$ cat src/rtl/sample1_demux.sv
// rtl/sample1_demux.sv - 1-to-4 stream demultiplexer with per-channel holding registers and drain counters
module sample1_demux #(
  parameter int WIDTH = 8
) (
  input  logic               CLK,
  input  logic               RST_N,
  input  logic [1:0]         S_IN,
  input  logic [WIDTH-1:0]   D_IN,
  input  logic               VALID_IN,
  output logic               READY_IN,
  output logic [4*WIDTH-1:0] Z,
  output logic [3:0]         VALID_OUT,
  input  logic [3:0]         READY_OUT,
  output logic [31:0]        CNT
);

  logic [3:0]       full;
  logic [3:0]       drain;
  logic [WIDTH-1:0] hold [4];
  logic [7:0]       cnt  [4];
  logic             accept;

  assign drain     = full & READY_OUT;
  // A channel may drain and refill in the same cycle, so only the addressed
  // channel's own stall can block the input.
  assign READY_IN  = !full[S_IN] || READY_OUT[S_IN];
  assign accept    = VALID_IN && READY_IN;
  assign VALID_OUT = full;

  always_ff @(posedge CLK) begin
    if (!RST_N) begin
      full <= '0;
      for (int x = 0; x < 4; x++) begin
        hold[x] <= '0;
        cnt[x]  <= '0;
      end
    end else begin
      for (int x = 0; x < 4; x++) begin
        if (drain[x]) begin
          cnt[x] <= cnt[x] + 8'd1;
        end
        if (accept && (S_IN == 2'(x))) begin
          hold[x] <= D_IN;
          full[x] <= 1'b1;
        end else if (drain[x]) begin
          full[x] <= 1'b0;
        end
      end
    end
  end

  for (genvar g = 0; g < 4; g++) begin : g_out
    assign Z[g*WIDTH +: WIDTH] = hold[g];
    assign CNT[g*8 +: 8]       = cnt[g];
  end

endmodule

$ cat config.mk
export PLATFORM = ihp-sg13g2
export DESIGN_NAME = sample1_demux
export DESIGN_NICKNAME = d
export VERILOG_FILES = /design/src/rtl/sample1_demux.sv
export SDC_FILE = /design/constraint.sdc
export NUM_CORES = 1
export LEC_CHECK = 0
export BUFFER_PORTS_ARGS = -buffer_cell sg13g2_buf_2
export CAP_MARGIN = 20
export CORE_ASPECT_RATIO = 1.2
export CORE_MARGIN = 18
export CORE_UTILIZATION = 35
export DETAILED_ROUTE_END_ITERATION = 8
export SKIP_CTS_REPAIR_TIMING = 1
export SLEW_MARGIN = 20
export SYNTH_ARGS = -nofsm -noshare
export SYNTH_HDL_FRONTEND = slang
export SYNTH_SLANG_ARGS = --single-unit
$ cat constraint.sdc
create_clock -name CLK -period 1.38 [get_ports CLK]
set_input_delay 0.414 -clock CLK [delete_from_list [all_inputs] [get_ports CLK]]
set_output_delay 0.414 -clock CLK [all_outputs]
set_load 0.005 [all_outputs]
==> results of run 1 <==
[registers in the layout, summed over array words and instances (netlist names)]
| register | count |
|---|---|
| hold | 32 |
| cnt | 32 |
| VALID_OUT | 4 |
[power breakdown]
| group | internal (W) | switching [W] |
|---|---|---|
| logic | 0.0000668 | 0.000108 |
| registers | 0.00272 | 0.0000150 |
| clock network | 0.000899 | 0.000568 |
| total | 0.00368 | 0.000690 |
[cells by family after synthesis]
family | after synthesis
compound gates | 36
xor+xnor | 32
flops | 68
mux | 1
buf+inv | 44
simple gates | 125
other cells | 1
[final timing paths]
| check | end | cells after the start |
|---|---|---|
| hold reg to reg | hold[1][0]$_SDFFCE_PN0P_ | 2 |
| setup reg to reg | cnt[3][6]$_SDFFCE_PN0P_ | 5 |
| setup / recovery | READY_IN | 4 |
| hold / removal | hold[1][5]$_SDFFCE_PN0P_ | 3 |
[stage by stage]
| stage | util, % | cell area, um^2 | total power, W | setup TNS, ns |
|---|---|---|---|---|
| 6_report | 48.2 | 7520 | 0.00437 | 0 |
| 5_1_grt | 48.2 | 7520 | 0.00455 | -0.0572 |
| 4_1_cts | 47.7 | 7450 | 0.00441 | -0.119 |
| 3_5_place_dp | 44.8 | 6990 | 0.00293 | 0 |
| 3_3_place_gp | 44.8 | 6990 | 0.00292 | 0 |
| 2_1_floorplan | - | 6080 | 0.00283 | 0 |
[cell usage in the layout, fill, tap and decap left out]
master           Yosys  layout
sg13g2_nand2b_2      4       4
sg13g2_nand3_1      12      12
sg13g2_nor2b_2       0       4
sg13g2_xor2_1        8       8
sg13g2_buf_2         0      87
sg13g2_nor4_1        4       4
sg13g2_buf_4         0       1
sg13g2_tiehi         1      68
sg13g2_xnor2_1      24      24
sg13g2_dfrbpq_2      0       4
sg13g2_inv_1        38      50
sg13g2_nand2_1      44      44
sg13g2_o21ai_1      32      32
sg13g2_nor3_1        8       8
sg13g2_a21o_1        4       4
sg13g2_buf_1         4      25
sg13g2_nand4_1       4       4
sg13g2_buf_8         0      17
sg13g2_nand2_2       1       1
sg13g2_inv_2         2       2
sg13g2_and4_1        4       4
sg13g2_nor4_2        4       4
sg13g2_dfrbpq_1     68      64
sg13g2_nor2_1        4       4
sg13g2_mux4_1        1       1
sg13g2_and2_1       32      32
[tightest hold or removal path, delay by kind of cell]
kind / cells / cell delay [ns]
buffers and inverters: 1 / 0.08
AOI/OAI and AO/OA: 1 / 0.04
and+or+nand+nor: 1 / 0.04
[metal layers]
metal | vias up | wire (um)
Metal1 | 1376 | -
Metal2 | 1051 | 5960
Metal3 | 12 | 5100
Metal4 | 0 | 80
Metal5 | - | 0
[final cells by class]
cell class	count	share of cell area, %
clock buffer	17	5.21
inverter	40	2.94
timing repair buffer	113	13.2
sequential	68	44.4
tie	68	6.56
multi-input combinational	194	26.8
clock inverter	12	0.869
==> flow_summary.toml, run 1 <==
[outcome]
status = "finished, violations left"
failed_checks = "fanout limit"

[worst_hold_path]
path_class_of_the_lowest_slack_min_delay_path = "primary input to flip-flop"
hold_path_startpoint = "D_IN[5]"

[clocking]
cts_tree = "done"
cts.reportedPaths.clkPinSlew_ns = 0.03
cts_num_sinks = 68
cts_made_buffers = 17
latest_clock_arrival_within_the_worst_skew_pair_ns = 0.34
clk_path_buf_depth = 2
cts.htree.levels = 4
root_buffer = "sg13g2_buf_4"

[route]
first_iter_violations = 83
remaining_drc_errors = 0
vias = 2439
viasPerCell = 4.76
wl_per_cell_um = 21.8
drt_pre_antenna_iters = 4
finalWirelength_mm = 11.1
ant_nets = 0

[synth]
synthXorXnorAreaFrac_pct = 8.31
post_synth_most_frequent_cells = "sg13g2_dfrbpq_1 (68), sg13g2_nand2_1 (44), sg13g2_inv_1 (38)"
ys_warn_count = 1
syn_area_um2 = 5590
syn_area_per_cell_um2 = 18.2
ys_ff_latch = 68
yosys.cell_types.count = 22
synth_comb_area_leader = "simple AND/OR/NAND/NOR gates"
syn_inst = 307
post_synth_and_or_nand_nor_area_fraction_pct = 20.7
synth_top_area_cell = "sg13g2_dfrbpq_1"
ys.flop_type = "sg13g2_dfrbpq_1"
netlist.area_leader.share_pct = 59.6
synth.area.mux_share_pct = 0.682
yosys-top-cells-area = "sg13g2_dfrbpq_1 (60%), sg13g2_xnor2_1 (6.2%), sg13g2_nand2_1 (5.7%), sg13g2_and2_1 (5.2%), sg13g2_o21ai_1 (5.2%)"
synth_compound_area_share_pct = 6.10
yosys.cell_count.top_type = "sg13g2_dfrbpq_1"
synth_seq_area_share_pct = 59.6

[grt]
globalRoutemetal3Util_pct = 9.50
grt_most_used_layer = "Metal2"
grt_max_degree = 17
grt_pass1_vias = 2605
gr-usage-all-layers_pct = 5.93
grt_antenna_before_repair = 0
gr-total-overflow = 0
grt_pass1_wl_mm = 17.2
grt_use_metal2_pct = 14.9
grtUsagemetal4_pct = 0

[floorplanning]
core-area_um2 = 15600
design.die.area_um2 = 26400
die_h_um = 174
die-width_um = 151
tapCellCount = 0
std_cell_rows = 36
initial_utilization_pct = 35.8
top_level_ports = 86

[pwr]
power_per_cell_area_nw_per_um2 = 582
vdd.ir_drop.worst_mv = 6.79
cellLeakagePower_nw = 539

[sta]
period_needed_ns = 1.35
timing.max_slew.rel_slack_pct = 90.4
grt_setup_unrepaired = "yes"
final-max-slew-violation-count = 0
final_critical_path_setup_slack_ns = 0.0318
fmax_ghz = 0.742
clock_skew_ns = 0.00682
drv_fanout = 1
hold_ws_ns = 0.273
final_min_period_over_clock_period_pct = 97.7
final-hold-violation-count = 0
finalSetupViolations = 0
tightestPinTransition_ns = 0.241

[setup_path]
path_class = "flip-flop to output pin"
critPathRequiredTime_ns = 0.97
worstPathBufferInverterCount = 2
crit_path_max_incr_delay_ns = 0.20
crit_path_max_fanout = 5
timing.critical_path.from = "VALID_OUT[2]$_SDFFE_PN0P_"
r2r_slack_ns = 0.34
critical-path-slowest-cell = "sg13g2_dfrbpq_2"
startpoint_type = "flip-flop"
rr_startpoint = "VALID_OUT[3]$_SDFFE_PN0P_"
worst-endpoint-arrival_ns = 0.93
worstSetupEndpointType = "output pin"
crit_chain = "nor2b_2 > mux4_1 > inv_1 > buf_2"
cpLargestDelayFamily = "flip-flops"

[cells_and_area]
fin_nets = 519
synthToLayoutAreaGrowth_pct = 34.5
area_of_the_multi_input_gates_um2 = 2020
final_cells = 512
seq_area_um2 = 3340
antenna_cells_inserted = 0
filler_cell_count = 954
final_layout_size_suffix_gt1_share_pct = 24.2

[place]
place.detailed.hpwl_mm = 8.78
dp_slack_ns = 0.0457
globalplace.congestion = 0.560
placement.io_buffers = 85
numPlacedInstances = 476

[run]
timing.max_cap.violations = 0
No activity file was read; power rests on OpenSTA's default activity.
==> run 2, diff against run 1 <==
- PLACE_DENSITY: default -> 0.64
==> flow_summary.toml, run 2 (synthesis results as in run 1) <==
[outcome]
status = "finished, violations left"
failed_checks = "fanout limit"

[cells_and_area]
layout_commonest_cell = "sg13g2_buf_2"
postLayoutCellArea_um2 = 7500
finish.utilization_pct = 48.1
filler_cell_count = 958
synthToLayoutAreaGrowth_pct = 34.2
antenna_cells_inserted = 0
area_of_the_multi_input_gates_um2 = 2020
final_layout_size_suffix_gt1_share_pct = 24.7
fin_nets = 518
seq_area_um2 = 3340
layout_common_cells = "sg13g2_buf_2 (89), sg13g2_tiehi (68), sg13g2_dfrbpq_1 (64), sg13g2_inv_1 (49), sg13g2_nand2_1 (44)"

[floorplanning]
top_level_ports = 86
tapCellCount = 0
initial_utilization_pct = 35.8
core-area_um2 = 15600
die_h_um = 174
design.die.area_um2 = 26400
die-width_um = 151
std_cell_rows = 36

[pwr]
power.share.sequential_pct = 62.5
cell_internal_pwr_w = 0.00368
power_per_cell_area_nw_per_um2 = 582
p_clk_share_pct = 33.5
total_switching_power_w = 0.000685
vdd.ir_drop.worst_mv = 4.92
cellLeakagePower_nw = 535
netSwitchingFraction_pct = 15.7
power.combinational.fraction_pct = 4.0

[grt]
gr-usage-all-layers_pct = 5.80
gr-total-overflow = 0
grt_pass1_wl_mm = 16.8
grt_antenna_before_repair = 0
grt_max_degree = 17
grt_pass1_vias = 2526

[clocking]
cts.reportedPaths.clkPinSlew_ns = 0.03
cts_tree = "done"
cts_made_buffers = 17
latest_clock_arrival_within_the_worst_skew_pair_ns = 0.33
cts_num_sinks = 68
clk_path_buf_depth = 2
root_buffer = "sg13g2_buf_4"
cts.htree.levels = 4

[setup_path]
worstPathBufferInverterCount = 2
critPathRequiredTime_ns = 0.97
rr_startpoint = "VALID_OUT[0]$_SDFFE_PN0P_"
worstSetupPathDepth = 4
cpLargestDelayFamily = "flip-flops"
timing.critical_path.from = "VALID_OUT[2]$_SDFFE_PN0P_"
rr_worst_depth = 5
crit_path_max_fanout = 6
worst_setup_path_endpoint = "READY_IN"
path_class = "flip-flop to output pin"
reg2reg_to = "cnt[0][6]$_SDFFCE_PN0P_"
r2r_slack_ns = 0.29
startpoint_type = "flip-flop"
crit_chain = "nor2b_2 > mux4_1 > inv_2 > buf_2"
crit_path_max_incr_delay_ns = 0.20
critical-path-slowest-cell = "sg13g2_dfrbpq_2"
worstSetupEndpointType = "output pin"
worst-endpoint-arrival_ns = 0.94

[sta]
clock_skew_ns = 0.00278
tightestPinTransition_ns = 0.260
final_min_period_over_clock_period_pct = 98.1
final-max-slew-violation-count = 0
hold_ws_ns = 0.274
finalSetupViolations = 0
fmax_ghz = 0.739
drv_fanout = 1
final_critical_path_setup_slack_ns = 0.0261
grt_setup_unrepaired = "yes"
sum_of_negative_setup_slack_ns = 0
final-hold-violation-count = 0
period_needed_ns = 1.35
timing.max_slew.rel_slack_pct = 89.6

[run]
timing.max_cap.violations = 0

[place]
place.detailed.hpwl_mm = 8.59
place_area_um2 = 6960
placement.io_buffers = 85
globalplace.congestion = 0.540
dp_slack_ns = 0.0506

[route]
drt_pre_antenna_iters = 4
remaining_drc_errors = 0
ant_nets = 0
viasPerCell = 4.74
first_iter_violations = 78
finalWirelength_mm = 10.9
vias = 2422
wl_per_cell_um = 21.3

[worst_hold_path]
hold_path_startpoint = "D_IN[6]"
path_class_of_the_lowest_slack_min_delay_path = "primary input to flip-flop"
[run 2: changes by cell type in the layout (fill, tap and decap cells not counted)]
cell and delta:
sg13g2_buf_1 -2, sg13g2_buf_2 +2, sg13g2_buf_8 -1, sg13g2_inv_1 -1, sg13g2_inv_2 +1
[run 2: per-layer routing]
| metal | wire, um | vias to the layer above | share of wire, % | track usage [%] |
|---|---|---|---|---|
| Metal5 | 0 | - | 0 | 0 |
| Metal4 | 64 | 0 | 0.59 | 0 |
| Metal3 | 5120 | 18 | 47 | 9.56 |
| Metal2 | 5710 | 1030 | 52 | 14.2 |
| Metal1 | - | 1374 | - | - |
[run 2: final cells by class]
cell class	instances	share of cell area [%]
clock buffers	17	5.22
tie cells	68	6.58
flip-flops and latches	68	44.5
clock inverters	12	0.871
repair buffers	112	13.0
multi-input cells	194	26.9
inverters	40	2.97
[run 2: metrics by stage]
stage	total power [W]	instances
finish	0.00437	511
global route	0.00452	511
CTS	0.00440	503
detailed placement	0.00292	474
global placement	0.00292	474
floorplan	0.00283	374
[run 2: worst min-delay path by stage]
stage          slack (ns)                  endpoint  cells after the start
2_1_floorplan        0.28  hold[0][0]$_SDFFCE_PN0P_                      2
3_3_place_gp         0.29  hold[3][0]$_SDFFCE_PN0P_                      2
3_5_place_dp         0.29  hold[2][6]$_SDFFCE_PN0P_                      2
4_1_cts              0.26  hold[0][0]$_SDFFCE_PN0P_                      3
5_1_grt              0.25  hold[2][6]$_SDFFCE_PN0P_                      3
6_report             0.27  hold[2][6]$_SDFFCE_PN0P_                      3
[run 2: power groups by stage]
stage                     Combinational (W)  Clock (W)  Sequential (W)
final                              0.000173    0.00146         0.00273
after global routing               0.000195    0.00160         0.00273
after CTS                          0.000166    0.00151         0.00273
after detailed placement           0.000166          0         0.00276
after global placement             0.000162          0         0.00276
after floorplan                   0.0000764          0         0.00276
[run 2: worst reg2reg max path, stage delays in order (launching register included)]
cell and delay, ns:
sg13g2_dfrbpq_2 0.18, sg13g2_buf_1 0.12, sg13g2_nand4_1 0.25, sg13g2_nor3_1 0.18
sg13g2_xor2_1 0.14, sg13g2_and2_1 0.10
==> run 3, diff against run 2 <==
- PLACE_DENSITY: 0.64 -> default
- PLACE_DENSITY_LB_ADDON: default -> 0.12
==> flow_summary.toml, run 3 (synthesis results as in run 1) <==
[setup_path]
crit_path_max_incr_delay_ns = 0.19
critPathRequiredTime_ns = 0.97
rr_worst_depth = 5
rr_startpoint = "VALID_OUT[0]$_SDFFE_PN0P_"
path_class = "flip-flop to output pin"
startpoint_type = "flip-flop"
worst_setup_path_endpoint = "READY_IN"
timing.critical_path.from = "VALID_OUT[2]$_SDFFE_PN0P_"
worstSetupEndpointType = "output pin"
critical-path-slowest-cell = "sg13g2_dfrbpq_2"
worstPathBufferInverterCount = 2
cpLargestDelayFamily = "flip-flops"
crit_path_max_fanout = 3
r2r_slack_ns = 0.30
worstSetupPathDepth = 4
worst-endpoint-arrival_ns = 0.92
reg2reg_to = "cnt[0][6]$_SDFFCE_PN0P_"
crit_chain = "nor2b_2 > mux4_1 > inv_2 > buf_2"

[sta]
period_needed_ns = 1.33
tightestPinTransition_ns = 0.265
final_critical_path_setup_slack_ns = 0.0484
final-max-slew-violation-count = 0
fmax_ghz = 0.751
timing.max_slew.rel_slack_pct = 89.4
drv_fanout = 1
grt_setup_unrepaired = "yes"
final-hold-violation-count = 0
final_min_period_over_clock_period_pct = 96.5
clock_skew_ns = 0.00196
finalSetupViolations = 0

[clocking]
cts_tree = "done"
cts.htree.levels = 4
cts_num_sinks = 68
clk_path_buf_depth = 2
root_buffer = "sg13g2_buf_4"
cts_made_buffers = 17
latest_clock_arrival_within_the_worst_skew_pair_ns = 0.33
cts.reportedPaths.clkPinSlew_ns = 0.03

[floorplanning]
top_level_ports = 86
die-width_um = 151
tapCellCount = 0
design.die.area_um2 = 26400
std_cell_rows = 36
die_h_um = 174
initial_utilization_pct = 35.8
core-area_um2 = 15600

[route]
remaining_drc_errors = 0
wl_per_cell_um = 21.4
first_iter_violations = 86
drt_pre_antenna_iters = 4
viasPerCell = 4.68
vias = 2375
ant_nets = 0
finalWirelength_mm = 10.9

[cells_and_area]
final_cells = 508
layout_common_cells = "sg13g2_buf_2 (89), sg13g2_tiehi (68), sg13g2_dfrbpq_1 (64), sg13g2_inv_1 (49), sg13g2_nand2_1 (44)"
layout_commonest_cell = "sg13g2_buf_2"
postLayoutCellArea_um2 = 7480
antenna_cells_inserted = 0
synthToLayoutAreaGrowth_pct = 33.8
final_layout_size_suffix_gt1_share_pct = 24.8
fin_nets = 515

[place]
place.detailed.hpwl_mm = 8.36
place_area_um2 = 6960
globalplace.congestion = 0.543
numPlacedInstances = 473
dp_slack_ns = 0.0347
placement.io_buffers = 85

[pwr]
p_clk_share_pct = 33.5
total_switching_power_w = 0.000680
power_w = 0.00436
power.combinational.fraction_pct = 3.9
netSwitchingFraction_pct = 15.6
cellLeakagePower_nw = 536
power.share.sequential_pct = 62.6
cell_internal_pwr_w = 0.00368
power_per_cell_area_nw_per_um2 = 583
vdd.ir_drop.worst_mv = 6.01

[grt]
grt_max_degree = 17
grt_antenna_before_repair = 0
gr-usage-all-layers_pct = 5.87
grt_pass1_wl_mm = 16.8
gr-total-overflow = 0
grt_pass1_vias = 2544

[outcome]
failed_checks = "fanout limit"
status = "finished, violations left"

[worst_hold_path]
path_class_of_the_lowest_slack_min_delay_path = "primary input to flip-flop"

[run]
timing.max_cap.violations = 0
## run 3: cell types whose count changed in the layout (fill, tap and decap cells not counted), sizes merged
cell	before	now
buf	129	126
## run 3: metal layers
layer | GRT usage (%) | up-vias | wire [um]
Metal1 | - | 1369 | -
Metal2 | 15.4 | 996 | 5960
Metal3 | 8.93 | 10 | 4780
Metal4 | 0 | 0 | 117
Metal5 | 0 | - | 0
## run 3: stage by stage
step	utilization [%]	hold slack (ns)	TNS, ns
after floorplan	-	0.284	0
after global placement	44.6	0.287	0
after detailed placement	44.6	0.291	0
after CTS	47.5	0.259	-0.129
after global routing	47.9	0.246	-0.0380
final	47.9	0.275	0
## run 3: how the worst min path moves through the flow
stage	start	end	slack, ns	cells after the start
after floorplan	hold[0][0]$_SDFFCE_PN0P_	hold[0][0]$_SDFFCE_PN0P_	0.28	2
after global placement	hold[3][0]$_SDFFCE_PN0P_	hold[3][0]$_SDFFCE_PN0P_	0.29	2
after detailed placement	hold[0][6]$_SDFFCE_PN0P_	hold[0][6]$_SDFFCE_PN0P_	0.29	2
after CTS	D_IN[0]	hold[1][0]$_SDFFCE_PN0P_	0.26	3
after global routing	D_IN[4]	hold[2][4]$_SDFFCE_PN0P_	0.25	3
final	D_IN[2]	hold[0][2]$_SDFFCE_PN0P_	0.28	3
## run 3: cell type report
class                      instances  area, um^2
timing repair buffer             109         953
sequential                        68        3340
tie                               68         494
clock buffer                      17         392
fill                             967        8130
clock inverter                    12        65.3
inverter                          40         223
multi-input combinational        194        2020
## run 3: worst register-to-register path: stages (launching register included)
cell             delay, ns
sg13g2_dfrbpq_2       0.19
sg13g2_buf_1          0.11
sg13g2_nand4_1        0.25
sg13g2_nor3_1         0.18
sg13g2_xor2_1         0.13
sg13g2_and2_1         0.09
## run 3: power by group through the flow
stage / logic, W / clock network [W] / registers, W
after floorplan: 0.0000764 / 0 / 0.00276
after global placement: 0.000165 / 0 / 0.00276
after detailed placement: 0.000166 / 0 / 0.00276
after CTS: 0.000166 / 0.00151 / 0.00273
after global routing: 0.000195 / 0.00159 / 0.00273
final: 0.000171 / 0.00146 / 0.00273
